==> src/rtl/vend_pkg.sv <==
// vend_pkg: state encoding, change codes and default timing for the dispense sequencer
package vend_pkg;
    typedef enum logic [2:0] {
        ST_IDLE,
        ST_MOTOR,
        ST_WAIT_DROP,
        ST_PAY_HI,
        ST_PAY_LO,
        ST_DONE,
        ST_FAULT
    } vend_disp_state_t;
    localparam logic [1:0] CHG_NONE = 2'b00;
    localparam logic [1:0] CHG_5    = 2'b01;
    localparam logic [1:0] CHG_10   = 2'b10;
    localparam logic [1:0] CHG_15   = 2'b11;
    localparam int DEF_MOTOR_CYCLES = 8;
    localparam int DEF_DROP_TIMEOUT = 16;
    localparam int DEF_PULSE_CYCLES = 2;
    localparam int DEF_GAP_CYCLES   = 2;
    localparam int DEF_CNT_W        = 5;
endpackage

==> src/rtl/vend_dispense_ctrl_if.sv <==
// vend_dispense_ctrl_if: valid/ready vend decision channel from the vending FSM
interface vend_dispense_ctrl_if;
    logic       req_valid;
    logic       req_ready;
    logic       req_out;
    logic [1:0] req_change;
    modport master (output req_valid, req_out, req_change, input req_ready);
    modport slave  (input req_valid, req_out, req_change, output req_ready);
endinterface

==> src/rtl/vend_timer.sv <==
// vend_timer: loadable down-counter that saturates at zero and flags it
module vend_timer #(
    parameter int CNT_W = 5
) (
    input  logic             clk,
    input  logic             rst,
    input  logic             load,
    input  logic             en,
    input  logic [CNT_W-1:0] load_val,
    output logic             zero
);
    logic [CNT_W-1:0] cnt;
    assign zero = cnt == '0;
    always_ff @(posedge clk) begin
        if (!rst)
            cnt <= '0;
        else if (load)
            cnt <= load_val;
        else if (en && !zero)
            cnt <= cnt - 1'b1;
    end
endmodule

==> src/rtl/vend_dispense_ctrl.sv <==
// vend_dispense_ctrl: runs the motor, confirms the drop, then pays change coin by coin
module vend_dispense_ctrl
    import vend_pkg::*;
#(
    parameter int MOTOR_CYCLES = DEF_MOTOR_CYCLES,
    parameter int DROP_TIMEOUT = DEF_DROP_TIMEOUT,
    parameter int PULSE_CYCLES = DEF_PULSE_CYCLES,
    parameter int GAP_CYCLES   = DEF_GAP_CYCLES,
    parameter int CNT_W        = DEF_CNT_W
) (
    input  logic                  clk,
    input  logic                  rst,
    vend_dispense_ctrl_if.slave   req,
    input  logic                  drop_sense,
    input  logic                  fault_clr,
    output logic                  motor_en,
    output logic                  coin_pulse,
    output logic                  busy,
    output logic                  fault,
    output logic                  vend_done
);
    localparam logic [CNT_W-1:0] LD_MOTOR = CNT_W'(MOTOR_CYCLES - 1);
    localparam logic [CNT_W-1:0] LD_WAIT  = CNT_W'(DROP_TIMEOUT - 1);
    localparam logic [CNT_W-1:0] LD_HI    = CNT_W'(PULSE_CYCLES - 1);
    localparam logic [CNT_W-1:0] LD_LO    = CNT_W'(GAP_CYCLES - 1);

    vend_disp_state_t state, nxt;
    logic [1:0]       coins;
    logic             ld, zero;
    logic [CNT_W-1:0] ld_val;

    assign req.req_ready = state == ST_IDLE;
    assign motor_en      = state == ST_MOTOR;
    assign coin_pulse    = state == ST_PAY_HI;
    assign vend_done     = state == ST_DONE;
    assign fault         = state == ST_FAULT;
    assign busy          = !(state == ST_IDLE || state == ST_FAULT);

    vend_timer #(.CNT_W(CNT_W)) u_timer (
        .clk      (clk),
        .rst      (rst),
        .load     (ld),
        .en       (busy && state != ST_DONE),
        .load_val (ld_val),
        .zero     (zero)
    );

    always_ff @(posedge clk) begin
        if (!rst) begin
            state <= ST_IDLE;
            coins <= CHG_NONE;
        end else begin
            state <= nxt;
            if (req.req_valid && req.req_ready)
                coins <= req.req_change;
            else if (state == ST_PAY_HI && zero)
                coins <= coins - 1'b1;
            else if (state == ST_WAIT_DROP && !drop_sense && zero)
                coins <= CHG_NONE;
        end
    end

    // Each timed state preloads the timer with its length minus one on entry
    always_comb begin
        nxt    = state;
        ld     = 1'b0;
        ld_val = '0;
        unique case (state)
            ST_IDLE: if (req.req_valid) begin
                if (req.req_out) begin
                    nxt = ST_MOTOR; ld = 1'b1; ld_val = LD_MOTOR;
                end else if (req.req_change != CHG_NONE) begin
                    nxt = ST_PAY_HI; ld = 1'b1; ld_val = LD_HI;
                end else
                    nxt = ST_DONE;
            end
            ST_MOTOR: if (zero) begin
                nxt = ST_WAIT_DROP; ld = 1'b1; ld_val = LD_WAIT;
            end
            ST_WAIT_DROP: if (drop_sense) begin
                if (coins != CHG_NONE) begin
                    nxt = ST_PAY_HI; ld = 1'b1; ld_val = LD_HI;
                end else
                    nxt = ST_DONE;
            end else if (zero)
                nxt = ST_FAULT;
            ST_PAY_HI: if (zero) begin
                nxt = ST_PAY_LO; ld = 1'b1; ld_val = LD_LO;
            end
            ST_PAY_LO: if (zero) begin
                if (coins != CHG_NONE) begin
                    nxt = ST_PAY_HI; ld = 1'b1; ld_val = LD_HI;
                end else
                    nxt = ST_DONE;
            end
            ST_DONE:  nxt = ST_IDLE;
            ST_FAULT: if (fault_clr) nxt = ST_IDLE;
            default:  nxt = ST_IDLE;
        endcase
    end
endmodule

==> src/flat_wrapper.sv <==
// flat-port wrapper written by rule: the top's interface ports become plain ports
module vend_dispense_ctrl_flat import vend_pkg::*;
#(
    parameter int MOTOR_CYCLES = DEF_MOTOR_CYCLES,
    parameter int DROP_TIMEOUT = DEF_DROP_TIMEOUT,
    parameter int PULSE_CYCLES = DEF_PULSE_CYCLES,
    parameter int GAP_CYCLES   = DEF_GAP_CYCLES,
    parameter int CNT_W        = DEF_CNT_W
)
  (clk, rst, drop_sense, fault_clr, motor_en, coin_pulse, busy, fault, vend_done, req_req_valid, req_req_out, req_req_change, req_req_ready);
  vend_dispense_ctrl_if req_i ();
  input  logic clk;
  input  logic rst;
  input  logic drop_sense;
  input  logic fault_clr;
  output logic motor_en;
  output logic coin_pulse;
  output logic busy;
  output logic fault;
  output logic vend_done;
  input wire logic [$bits(req_i.req_valid)-1:0] req_req_valid;
  input wire logic [$bits(req_i.req_out)-1:0] req_req_out;
  input wire logic [$bits(req_i.req_change)-1:0] req_req_change;
  output wire logic [$bits(req_i.req_ready)-1:0] req_req_ready;
  assign req_i.req_valid = req_req_valid;
  assign req_i.req_out = req_req_out;
  assign req_i.req_change = req_req_change;
  assign req_req_ready = req_i.req_ready;
  vend_dispense_ctrl #(.MOTOR_CYCLES(MOTOR_CYCLES), .DROP_TIMEOUT(DROP_TIMEOUT), .PULSE_CYCLES(PULSE_CYCLES), .GAP_CYCLES(GAP_CYCLES), .CNT_W(CNT_W)) u_core (.clk(clk), .rst(rst), .req(req_i), .drop_sense(drop_sense), .fault_clr(fault_clr), .motor_en(motor_en), .coin_pulse(coin_pulse), .busy(busy), .fault(fault), .vend_done(vend_done));
endmodule
==> config.mk <==
export PLATFORM = asap7
export DESIGN_NAME = vend_dispense_ctrl_flat
export DESIGN_NICKNAME = d
export VERILOG_FILES = /design/src/rtl/vend_pkg.sv /design/src/rtl/vend_dispense_ctrl_if.sv /design/src/rtl/vend_timer.sv /design/src/rtl/vend_dispense_ctrl.sv /design/src/flat_wrapper.sv
export SDC_FILE = /design/constraint.sdc
export NUM_CORES = 1
export LEC_CHECK = 0
export CORE_UTILIZATION = 55
export CORNER = WC
export CTS_BUF_LIST = BUFx8_ASAP7_75t_R
export CTS_CLUSTER_DIAMETER = 30
export CTS_CLUSTER_SIZE = 10
export DETAILED_ROUTE_END_ITERATION = 6
export DONT_BUFFER_PORTS = 1
export MAX_ROUTING_LAYER = M5
export PLACE_DENSITY = 0.73
export SYNTH_ARGS = -nofsm -noshare
export SYNTH_HDL_FRONTEND = slang
export SYNTH_SLANG_ARGS = --single-unit
==> constraint.sdc <==
# times in ps, capacitances in fF
create_clock -name clk -period 530 [get_ports clk]
set_clock_uncertainty 10 [all_clocks]
set_input_delay 26.5 -clock clk [delete_from_list [all_inputs] [get_ports clk]]
set_output_delay 26.5 -clock clk [all_outputs]
set_load 0.5 [all_outputs]
* Word level (Yosys, flattened, before mapping)
Cells that the tools add are included.
** Word-level totals
- Bits in registers :: 10
- Input bits :: 8
- Output and inout bits :: 6
** Operators by class
- Add/sub/neg operators :: 2
- Equal/unequal tests :: 13
- Multiplexer cells :: 33
- Reductions and logical operators :: 18
** Operators by type and width (number)
- $mux 3 :: 10
- $mux 5 :: 5
- $pmux 5 s5 :: 1
- $pmux 3 s6 :: 1
- $mux 1 :: 11
- $eq 3x3->1 const B :: 3
- $eq 3x2->1 const B :: 2
- $logic_and 1x1->1 :: 6
- $mux 2 :: 3
- $ne 2x2->1 const B :: 3
- $ne 3x3->1 const B :: 2
- $reduce_and 6->1 :: 1
- $reduce_bool 2->1 :: 3
- $logic_not 5->1 :: 1
- $sub 5x1->5 const B :: 1
- $mux 4 :: 1
- $ne 2x1->1 const B :: 2
- $pmux 1 s4 :: 1
- $eq 3x1->1 const B :: 1
- $logic_not 1->1 :: 3
- $logic_not 3->1 :: 1
- $reduce_bool 3->1 :: 1
- $reduce_or 2->1 :: 1
- $sub 2x1->2 const B :: 1
- $logic_or 1x1->1 :: 1

* Logic depth before layout (Yosys ltp)
Gate-level depths: netlist (run 1).
- Depth after elaboration :: 7
- Depth in mapped cells :: 7
- Mapped depth without buffers :: 6

* Cells and area by module
Synthesis (run 1) repeated with hierarchy kept, for this count alone.
** Unflattened totals
- Cells, all modules :: 111
- Area total of the unflattened synthesis :: 12.714 um2
** Modules (own cells, without submodules)
- vend_dispense_ctrl :: instances 1, cells an instance 76, area an instance 8.296 um2, seq. area each 1.458 um2
- vend_timer :: instances 1, cells an instance 35, area an instance 4.418 um2, seq. area each 1.458 um2

* Least setup slack after synthesis (run 1)
OpenSTA, ideal clock, no wires.
- Kind :: reg2reg
- Start point :: register u_core.u_timer.cnt[2]
- End point :: register u_core.u_timer.cnt[2]
- Setup time :: 27.6 ps
- Arrival :: 375.4 ps
- Setup slack :: 117.1 ps
- Stages on the path, launching flop included :: 7
- Buffers on the path :: 1
- Period minus slack after synthesis :: 412.9 ps
- Cell sequence :: DFFHQNx1 AND5x2 AND4x1 AO21x1 OA211x2 OA211x2 BUFx2
** Between the ends
- Cells in the longest elaborated chain, start to end :: 4
** Ends and longest elaborated chain
- from (decl) :: line vend_timer.sv:12 : logic [CNT_W-1:0] cnt;
- from (signal assigned) :: line vend_timer.sv:18 : cnt <= load_val;
- from (signal assigned) :: line vend_timer.sv:20 : cnt <= cnt - 1'b1;
- branches (longest 4 deep; another with $sub 5x1->5)
Several ways; the timed one is not identified. The select of a mux whose other input is x is not followed.
A chain may end at the register's enable or synchronous reset.

* Worst setup path in the final report (run 1)
- Start point :: register u_core.state[1]
- End point :: register u_core.u_timer.cnt[3]
** Between the ends
- Cells in the longest elaborated chain, start to end :: 6
** Ends and longest elaborated chain
- from (decl) :: line vend_dispense_ctrl.sv:27 : vend_disp_state_t state, nxt;
- from (signal assigned) :: line vend_dispense_ctrl.sv:53 : state <= nxt;
- branches (longest 6 deep; another with $mux 5)
Several ways; the timed one is not identified.

==> out/metrics.csv, run 1 <==
stage,metric,value,unit
logic_synthesis,yosys warns,1,
setup_path,Max Fanout on Critical Path,12,
logic_synthesis,Async SR Flop Fraction,0,%
floorplan,Die Ht,6.75,um
logic_synthesis,Unique masters post-synth,30,
setup_path,Crit. End Element,flop,
clock_network,CTS Root Cell,BUFx8,
power,switching part of the total,38.6,%
power,clock share of power,16.2,%
logic_synthesis,synthesized area,12.4,um2
setup_path,Setup CP Type,reg2reg,
clock_network,CTS Buf Count,3,
logic_synthesis,number of synthesized register bits,10,
logic_synthesis,syn_area_per_cell,0.114,um2
floorplan,Initial Utilization,57.5,%
floorplan,Die Wd,6.75,um
logic_synthesis,Synth Flop Type,DFFHQNx1,
setup_path,CP arrival,473,ps
clock_network,Clock Pin Slew Worst Setup and Hold Paths,18,ps
grt,first-pass GRT wire length,368,um
setup_path,"Cell Chain, Critical Path",INVx2 -> OR3x2 -> INVx2 -> OR3x1 -> OA211x2 -> OA211x2,
floorplan,core area,21.6,um2
clock_network,Hold Buf Count CTS,1,
grt,number of global-route vias before repair,829,
detailed_routing,Antenna Violating Nets Remaining,0,
clock_network,TritonCTS clock tree,done,
setup_path,reg-to-reg setup timing slack,89,ps
detailed_routing,DR iter-0 viols,51,
detailed_routing,Final Routed Wirelength,231,um
clock_network,CTS resizes,0,
detailed_routing,DR WL M3,100,um
logic_synthesis,Synth Net Count,117,
grt,gr ovfl total,0,
placement,Final Wtd Congestion,0.580,
power,Pleak,149,nW
power,Net Switching,0.0000646,W
power,combinational share of power,58.6,%
detailed_routing,DRC errors left,0,
placement,input/output buffers,0,
flow_run,# Max-Cap Violations,0,
clock_network,clk sinks,10,
setup_path,slowest cell on the critical path,DFFHQNx1,
detailed_routing,vias,934,
timing,"Worst Setup Slack, final",89.3,ps
clock_network,clock latency on the worst-skew pair,60,ps
logic_synthesis,Mapped Cells,109,
final_layout,Ant. Diodes,0,
timing,Final Hold Viols,0,
floorplan,Row Count,17,
power,Power Dens Cells,12600,nW/um2
final_layout,Synth-to-Final Area Change,7.28,%
logic_synthesis,largest cells by area after synthesis,"DFFHQNx1 24%, OA211x2 10%, AND3x1 5.6%",
detailed_routing,router iterations before antenna repair,2,
timing,RSZ-0062 raised after global routing,false,
detailed_routing,DRT M2 WL,90,um
timing,final setup violation count,0,
clock_network,Max H-tree Level,1,
detailed_routing,mean routed wirelength per cell,1.66,um
timing,worst relative slew slack,51.3,%
timing,Pins Over Slew Limit,0,
run_status,outcome,finished clean,
grt,GRT Total Usage,8.53,%
final_layout,Final Core Density,61.7,%
power,PnR Total Power,0.000168,W
setup_path,CP Launch Type,flop,
power,Flop pwr share,25.2,%
power,Internal,0.000103,W
power,peak supply drop,4.99,mV
grt,largest net degree at the start of global routing,14,
timing,Final Cycle Share,83.1,%
timing,Setup TNS,0,ps
timing,post-layout min period,441,ps
placement,Place WS,84.3,ps
min_path,Hold Path Class,in2reg,
detailed_routing,DR vias/cell,6.72,
floorplan,die area,45.5,um2
final_layout,Nets,114,
final_layout,share of cells above drive strength 1,36.2,%
logic_synthesis,"Seq/Total Area, Yosys",23.5,%
setup_path,critical path's largest stage delay,139,ps
logic_synthesis,dominant cell type by area after synthesis,DFFHQNx1,
logic_synthesis,Yosys top cell area share,23.5,%
placement,post-DP HPWL,174,um
timing,worst slew pin tran,156,ps
clock_network,Post CTS Setup Buffer Count,0,
clock_network,CTS max path bufs,2,
floorplan,I/O Pins,14,
setup_path,CP required,562,ps
timing,fmax,2270,MHz
detailed_routing,M4 WL,33,um
[cell usage in the layout, fill, tap and decap left out]
| cell type | Yosys | routed |
|---|---|---|
| AND2x4 | 1 | 1 |
| INVx2 | 4 | 4 |
| AND2x2 | 6 | 6 |
| OR3x1 | 3 | 3 |
| AOI21x1 | 2 | 2 |
| OR3x2 | 1 | 1 |
| INVx1 | 12 | 12 |
| XNOR2x2 | 2 | 2 |
| AO21x1 | 8 | 8 |
| BUFx8 | 0 | 4 |
| AO32x1 | 3 | 3 |
| OAI21x1 | 2 | 2 |
| OA211x2 | 11 | 11 |
| OR5x1 | 1 | 1 |
| BUFx2 | 6 | 2 |
| AND4x1 | 5 | 5 |
| AND3x1 | 8 | 8 |
| NAND2x1 | 7 | 7 |
| AO22x1 | 1 | 1 |
| OA21x2 | 4 | 4 |
| XNOR2x1 | 1 | 1 |
| XOR2x2 | 1 | 1 |
| NOR2x1 | 2 | 2 |
| DFFHQNx1 | 10 | 10 |
| AO22x2 | 1 | 1 |
| AND5x2 | 1 | 1 |
| AND5x1 | 1 | 1 |
| OR4x1 | 1 | 1 |
[area by class of cell]
class	count	area, um2
clock buffer	4	0.700
fill	120	8.25
inverter	16	0.758
multi-input combinational	73	7.80
sequential	10	2.92
tap	34	0.991
timing repair buffer	2	0.146
[metrics by stage]
stage / hold WS, ps / area (um2) / std cells
CTS: 4.03 / 13.3 / 139
global placement: 22.2 / 12.5 / 134
detailed placement: 22.3 / 12.5 / 134
global route: 6.10 / 13.3 / 139
finish: 3.40 / 13.3 / 139
floorplan: 61.5 / 12.4 / 109
[cells in the mapped netlist, types with 2 or more instances]
| cell type | number |
|---|---|
| OR3x1 | 3 |
| AND3x1 | 8 |
| AO21x1 | 8 |
| INVx1 | 12 |
| AOI21x1 | 2 |
| XNOR2x2 | 2 |
| DFFHQNx1 | 10 |
| OA211x2 | 11 |
| INVx2 | 4 |
| AND4x1 | 5 |
| NOR2x1 | 2 |
| OAI21x1 | 2 |
| OA21x2 | 4 |
| AND2x2 | 6 |
| BUFx6f | 2 |
| BUFx2 | 6 |
| AO32x1 | 3 |
| NAND2x1 | 7 |
[flip-flops by register name (all words and copies together), names as in the netlist]
signal and flops:
u_core.u_timer.cnt 5, u_core.coins 2, u_core.state 3
[layer usage]
metal	GRT usage, %	vias to the layer above	part of all wire, %
M7	-	-	0
M6	-	0	0
M5	1.48	0	2.2
M4	3.56	8	14
M3	11.1	69	43
M2	16.2	483	39
M1	-	374	-
[power by group through the flow]
stage               Sequential (W)  Clock (W)  Combinational [W]
global route             0.0000428  0.0000277           0.000103
floorplan                0.0000375          0           0.000104
CTS                      0.0000421  0.0000271          0.0000980
global placement         0.0000423          0          0.0000970
finish                   0.0000422  0.0000272          0.0000982
detailed placement       0.0000427          0          0.0000971
[worst max-delay path, delay by kind of cell (launching register included)]
family	cells	cell delay, ps
AND/OR/NAND/NOR	2	115
AO/OA/AOI/OAI	2	89
flip-flops	1	139
buffers and inverters	2	67
[worst paths after layout]
path,startpoint,to,depth (start not counted)
setup / recovery,u_core.state[1],u_core.u_timer.cnt[3],6
hold / removal,req_req_out,u_core.u_timer.cnt[1],2
setup reg to reg,u_core.state[1],u_core.u_timer.cnt[3],6
hold reg to reg,u_core.u_timer.cnt[4],u_core.u_timer.cnt[4],2
[logic make-up (layout without fill, tap and decap cells)]
group	Yosys count	in the layout	share of synthesized area [%]
and+or+nand+nor	37	37	29.5
DFF	10	10	23.5
buffers and inverters	26	22	13.6
AOI/OAI and AO/OA	32	32	28.1
xor gates and xnor gates	4	4	5.29
(Power assumes the default switching activity.)
==> run 2, diff against run 1 <==
==> constraint.sdc (replaced) <==
# times in ps, capacitances in fF
create_clock -name clk -period 460 [get_ports clk]
set_clock_uncertainty 10 [all_clocks]
set_input_delay 23 -clock clk [delete_from_list [all_inputs] [get_ports clk]]
set_output_delay 23 -clock clk [all_outputs]
set_load 0.5 [all_outputs]
==> run 2 against run 1 <==
Die area stayed put. Largest power group unchanged. Design area is 3.3% higher. Non-clock buffer count is 6 higher. Critical path type unchanged.
==> out/metrics.csv, run 2 (synthesized netlist as in run 1, its figures left out) <==
stage,metric,value,unit
floorplan,I/O Pins,14,
power,Power Dens Cells,14400,nW/um2
clock_network,CTS Buf Count,3,
final_layout,share of cells above drive strength 1,39.6,%
grt,gr ovfl total,0,
setup_path,Crit. End Element,flop,
detailed_routing,mean routed wirelength per cell,1.65,um
final_layout,max reg flops,5,
power,Pleak,156,nW
min_path,Hold Crit Depth,2,
detailed_routing,Antenna Violating Nets Remaining,0,
timing,Setup TNS,0,ps
timing,post-layout min period,410,ps
grt,first-pass GRT wire length,389,um
timing,RSZ-0062 raised after global routing,false,
detailed_routing,DRC errors left,0,
detailed_routing,DR iter-0 viols,22,
clock_network,CTS resizes,0,
grt,GRT Total Usage,9.10,%
setup_path,Setup CP Type,reg2reg,
floorplan,core area,21.6,um2
setup_path,R2R cell count,5,
setup_path,Max Fanout on Critical Path,7,
final_layout,Biggest register,u_core.u_timer.cnt,
timing,worst slew pin tran,112,ps
detailed_routing,Final Routed Wirelength,239,um
final_layout,biggest regs,"u_core.u_timer.cnt (5), u_core.state (3), u_core.coins (2)",
placement,post-DP HPWL,185,um
clock_network,Max H-tree Level,1,
min_path,Hold Path Class,in2reg,
floorplan,Row Count,17,
timing,fmax,2440,MHz
timing,Final Cycle Share,89.2,%
flow_run,# Max-Cap Violations,0,
placement,input/output buffers,0,
detailed_routing,vias,989,
detailed_routing,DR vias/cell,6.82,
clock_network,clk sinks,10,
grt,largest net degree at the start of global routing,11,
clock_network,clock latency on the worst-skew pair,61,ps
detailed_routing,router iterations before antenna repair,3,
final_layout,"commonest non-fill, non-tap cell in the layout",INVx1,
final_layout,Synth-to-Final Area Change,10.8,%
setup_path,CP arrival,454,ps
clock_network,Clock Pin Slew Worst Setup and Hold Paths,18,ps
timing,Final Hold Viols,0,
clock_network,Post CTS Setup Buffer Count,0,
floorplan,Initial Utilization,57.5,%
clock_network,Hold Buf Count CTS,1,
clock_network,CTS Root Cell,BUFx8,
timing,worst hold slack,0.0198,ps
floorplan,Die Wd,6.75,um
final_layout,Ant. Diodes,0,
placement,Place WS,54.1,ps
clock_network,CTS max path bufs,2,
final_layout,Nets,120,
timing,final setup violation count,0,
grt,number of global-route vias before repair,911,
run_status,outcome,finished clean,
placement,Final Wtd Congestion,0.546,
setup_path,CP Launch Type,flop,
final_layout,most frequent cells in the layout,"12 x INVx1, 11 x OA211x2, 10 x DFFHQNx1",
timing,worst relative slew slack,65.0,%
floorplan,Die Ht,6.75,um
power,peak supply drop,4.90,mV
timing,"Worst Setup Slack, final",49.8,ps
floorplan,die area,45.5,um2
clock_network,TritonCTS clock tree,done,
setup_path,CP required,504,ps
timing,Pins Over Slew Limit,0,
==> run 2: cell count changes in the layout (fill, tap and decap cells not counted) <==
cell   before  now
BUFx2       2    8
==> run 2: cell type report <==
cell class	count	area, um2
Clock buffer	4	0.700
Fill cell	132	7.81
Inverter	16	0.758
Multi-Input combinational cell	73	7.80
Sequential cell	10	2.92
Tap cell	34	0.991
Timing Repair Buffer	8	0.583
==> run 2: per-stage QoR <==
step	instance area, um2	instances	total power, W	util (%)
2_1_floorplan	12.4	109	0.000163	-
6_report	13.7	145	0.000198	63.8
5_1_grt	13.7	145	0.000205	63.8
3_5_place_dp	13.0	140	0.000166	60.2
3_3_place_gp	13.0	140	0.000165	60.2
4_1_cts	13.7	145	0.000198	63.8
==> run 2: worst paths after layout <==
path / slack [ps] / from / to
worst max register to register: 50 / u_core.state[2] / u_core.state[1]
worst max-delay path: 50 / u_core.state[2] / u_core.state[1]
worst min-delay path: 0.02 / req_req_out / u_core.u_timer.cnt[1]
worst min register to register: 87 / u_core.u_timer.cnt[4] / u_core.u_timer.cnt[4]
==> run 2: layer usage <==
layer | GRT usage, % | wire [um] | part of all wire [%] | vias up
M5 | 2.56 | 7 | 2.9 | 0
M4 | 3.56 | 36 | 15 | 8
M3 | 13.1 | 109 | 46 | 74
M7 | - | 0 | 0 | -
M2 | 15.1 | 86 | 36 | 520
M6 | - | 0 | 0 | 0
M1 | - | - | - | 387
==> run 2: where the power goes <==
group	leakage (nW)	internal (W)	switching, W
Sequential	27.4	0.0000342	0.00000973
Combinational	115	0.0000648	0.0000578
Clock	13.2	0.0000229	0.00000830
==> run 2: critical path, cell delays in order, from the launching register on <==
cell      delay (ps)
DFFHQNx1         105
INVx1             54
OA211x2           71
AO22x2            47
OR5x1             60
OA211x2           55
==> run 3, diff against run 2 <==
--- a/config.mk
+++ b/config.mk
@@ -13,7 +13,7 @@
 export DETAILED_ROUTE_END_ITERATION = 6
 export DONT_BUFFER_PORTS = 1
 export MAX_ROUTING_LAYER = M5
-export PLACE_DENSITY = 0.73
+export PLACE_DENSITY = 0.76
 export SYNTH_ARGS = -nofsm -noshare
 export SYNTH_HDL_FRONTEND = slang
 export SYNTH_SLANG_ARGS = --single-unit
==> constraint.sdc (replaced) <==
# times in ps, capacitances in fF
create_clock -name clk -period 343 [get_ports clk]
set_clock_uncertainty 10 [all_clocks]
set_input_delay 17.15 -clock clk [delete_from_list [all_inputs] [get_ports clk]]
set_output_delay 17.15 -clock clk [all_outputs]
set_load 0.5 [all_outputs]
==> run 3 against run 2 <==
The run now ends with setup timing unresolved. Non-clock buffer count increased by 40. Routed wire length up 25%. Via count rose by 15%. Final cell count rose by 28%. Register-to-register slack got worse by 86 ps. Utilization is 17 points higher. Sequential share of layout area shrank 4.5 points. Design area increased by 27%. Critical path depth grew 1. Sequential power up 23%. Die area unchanged. Critical endpoint is now u_core.u_timer.cnt[3]. Largest cell class unchanged.
==> out/metrics.csv, run 3 (synthesized netlist as in run 1, its figures left out) <==
stage,metric,value,unit
run_status,outcome,"complete, but fails checks",
run_status,failing checks,setup timing,
clock_network,CTS Buf Count,3,
power,Pleak,237,nW
setup_path,"Cell Chain, Critical Path",BUFx3 -> BUFx2 -> AND2x4 -> OR3x1 -> OA211x2 -> OA211x2,
final_layout,Finished Cell Area,17.5,um2
detailed_routing,Antenna Violating Nets Remaining,0,
final_layout,biggest regs,"u_core.u_timer.cnt (5), u_core.state (3), u_core.coins (2)",
detailed_routing,vias,1136,
grt,gr ovfl total,0,
setup_path,reg-to-reg setup timing slack,-36,ps
min_path,Hold Path Class,in2reg,
floorplan,Die Wd,6.75,um
power,Internal,0.000224,W
power,Net Switching,0.000123,W
grt,first-pass GRT wire length,487,um
power,switching part of the total,35.5,%
floorplan,die area,45.5,um2
detailed_routing,DRC errors left,0,
grt,M3 usage,19.7,%
final_layout,Ant. Diodes,0,
power,clock share of power,11.7,%
placement,post-DP HPWL,215,um
grt,M4 Resource Use GR,2.50,%
clock_network,clock latency on the worst-skew pair,60,ps
power,Power Dens Cells,19800,nW/um2
clock_network,Clock Pin Slew Worst Setup and Hold Paths,17,ps
setup_path,Max Fanout on Critical Path,5,
detailed_routing,mean routed wirelength per cell,1.61,um
floorplan,core area,21.6,um2
grt,largest net degree at the start of global routing,11,
placement,Final Wtd Congestion,0.587,
power,peak supply drop,8.90,mV
flow_run,# Max-Cap Violations,0,
timing,final setup violation count,13,
setup_path,slowest cell on the critical path,DFFHQNx1,
detailed_routing,DR iter-0 viols,10,
final_layout,Biggest register,u_core.u_timer.cnt,
setup_path,Worst path most repeated cell,OA211x2,
final_layout,Layout Cells excl Fill,185,
grt,GR Util M2,17.3,%
placement,Post-Place Cells,167,
setup_path,CP arrival,423,ps
setup_path,Setup CP Type,reg2reg,
clock_network,clk sinks,10,
final_layout,max reg flops,5,
clock_network,CTS Root Cell,BUFx8,
timing,"Worst Setup Slack, final",-36.4,ps
clock_network,TritonCTS clock tree,done,
final_layout,Nets,160,
timing,fmax,2640,MHz
floorplan,I/O Pins,14,
setup_path,Crit. End Element,flop,
placement,Place WS,-49.2,ps
floorplan,Die Ht,6.75,um
timing,worst slew pin tran,82.7,ps
grt,busiest grt layer,M3,
clock_network,CTS max path bufs,2,
clock_network,Max H-tree Level,1,
timing,worst hold slack,10.1,ps
setup_path,critical path's largest stage delay,98,ps
final_layout,FILL cells,106,
timing,worst relative slew slack,74.2,%
power,combinational share of power,72.7,%
detailed_routing,router iterations before antenna repair,4,
detailed_routing,Final Routed Wirelength,298,um
placement,post-placement cell area,15.1,um2
detailed_routing,DR vias/cell,6.14,
placement,input/output buffers,0,
floorplan,Row Count,17,
floorplan,Initial Utilization,57.5,%
timing,post-layout min period,379,ps
timing,RSZ-0062 raised after global routing,true,
final_layout,most frequent cells in the layout,"28 x BUFx2, 14 x BUFx3, 11 x OA211x2",
final_layout,Synth-to-Final Area Change,41.0,%
final_layout,"commonest non-fill, non-tap cell in the layout",BUFx2,
final_layout,share of cells above drive strength 1,59.6,%
grt,number of global-route vias before repair,1149,
setup_path,CP required,387,ps
timing,Final Hold Viols,0,
timing,Final Cycle Share,111,%
timing,Pins Over Slew Limit,0,
power,Flop pwr share,15.6,%
grt,GRT Total Usage,11.3,%
setup_path,CP Launch Type,flop,
power,PnR Total Power,0.000347,W
-- run 3: repair_timing --
action | in CTS | in global routing
gates resized for setup | 11 | 12
hold buffers | 3 | 0
endpoints found under the setup margin | 12 | 13
pin swaps | 8 | 6
setup buffers | 8 | 3
endpoints found under the hold margin | 8 | 0
-- run 3: per-layer routing --
metal,routed length (um),up-vias
M4,31,14
M2,101,592
M7,0,-
M1,-,466
M5,8,0
M3,156,64
M6,0,0
-- run 3: final timing paths --
check,endpoint,cells past startpoint,start
setup / recovery,u_core.u_timer.cnt[3],6,u_core.state[0]
hold / removal,u_core.coins[1],3,req_req_change[1]
hold reg to reg,u_core.u_timer.cnt[4],3,u_core.u_timer.cnt[4]
setup reg to reg,u_core.u_timer.cnt[3],6,u_core.state[0]
-- run 3: final cells by class --
cell class / instances / area (um2) / share of cell area (%)
Inverter: 16 / 0.816 / 4.67
Timing Repair Buffer: 48 / 4.11 / 23.5
Multi-Input combinational cell: 73 / 7.96 / 45.5
Tap cell: 34 / 0.991 / 5.67
Clock buffer: 4 / 0.700 / 4.00
Sequential cell: 10 / 2.92 / 16.7
-- run 3: critical path: cells and delay by family, from the launching register on --
family / cells / cell delay [ps]
buffers and inverters: 2 / 71
and+or+nand+nor: 2 / 88
AOI/OAI and AO/OA: 2 / 107
DFF: 1 / 98
-- run 3: metrics by stage --
step | utilization (%) | setup TNS (ps)
after floorplan | - | -305
after global placement | 70.2 | -319
after detailed placement | 70.2 | -352
after CTS | 78.8 | -304
after global routing | 81.1 | -424
final | 81.1 | -310
-- run 3: power by group through the flow --
| stage | logic, W | clock network (W) | registers [W] |
|---|---|---|---|
| final | 0.000252 | 0.0000405 | 0.0000541 |
| after detailed placement | 0.000204 | 0 | 0.0000576 |
| after global routing | 0.000261 | 0.0000419 | 0.0000548 |
| after floorplan | 0.000163 | 0 | 0.0000580 |
| after CTS | 0.000235 | 0.0000407 | 0.0000540 |
| after global placement | 0.000201 | 0 | 0.0000571 |
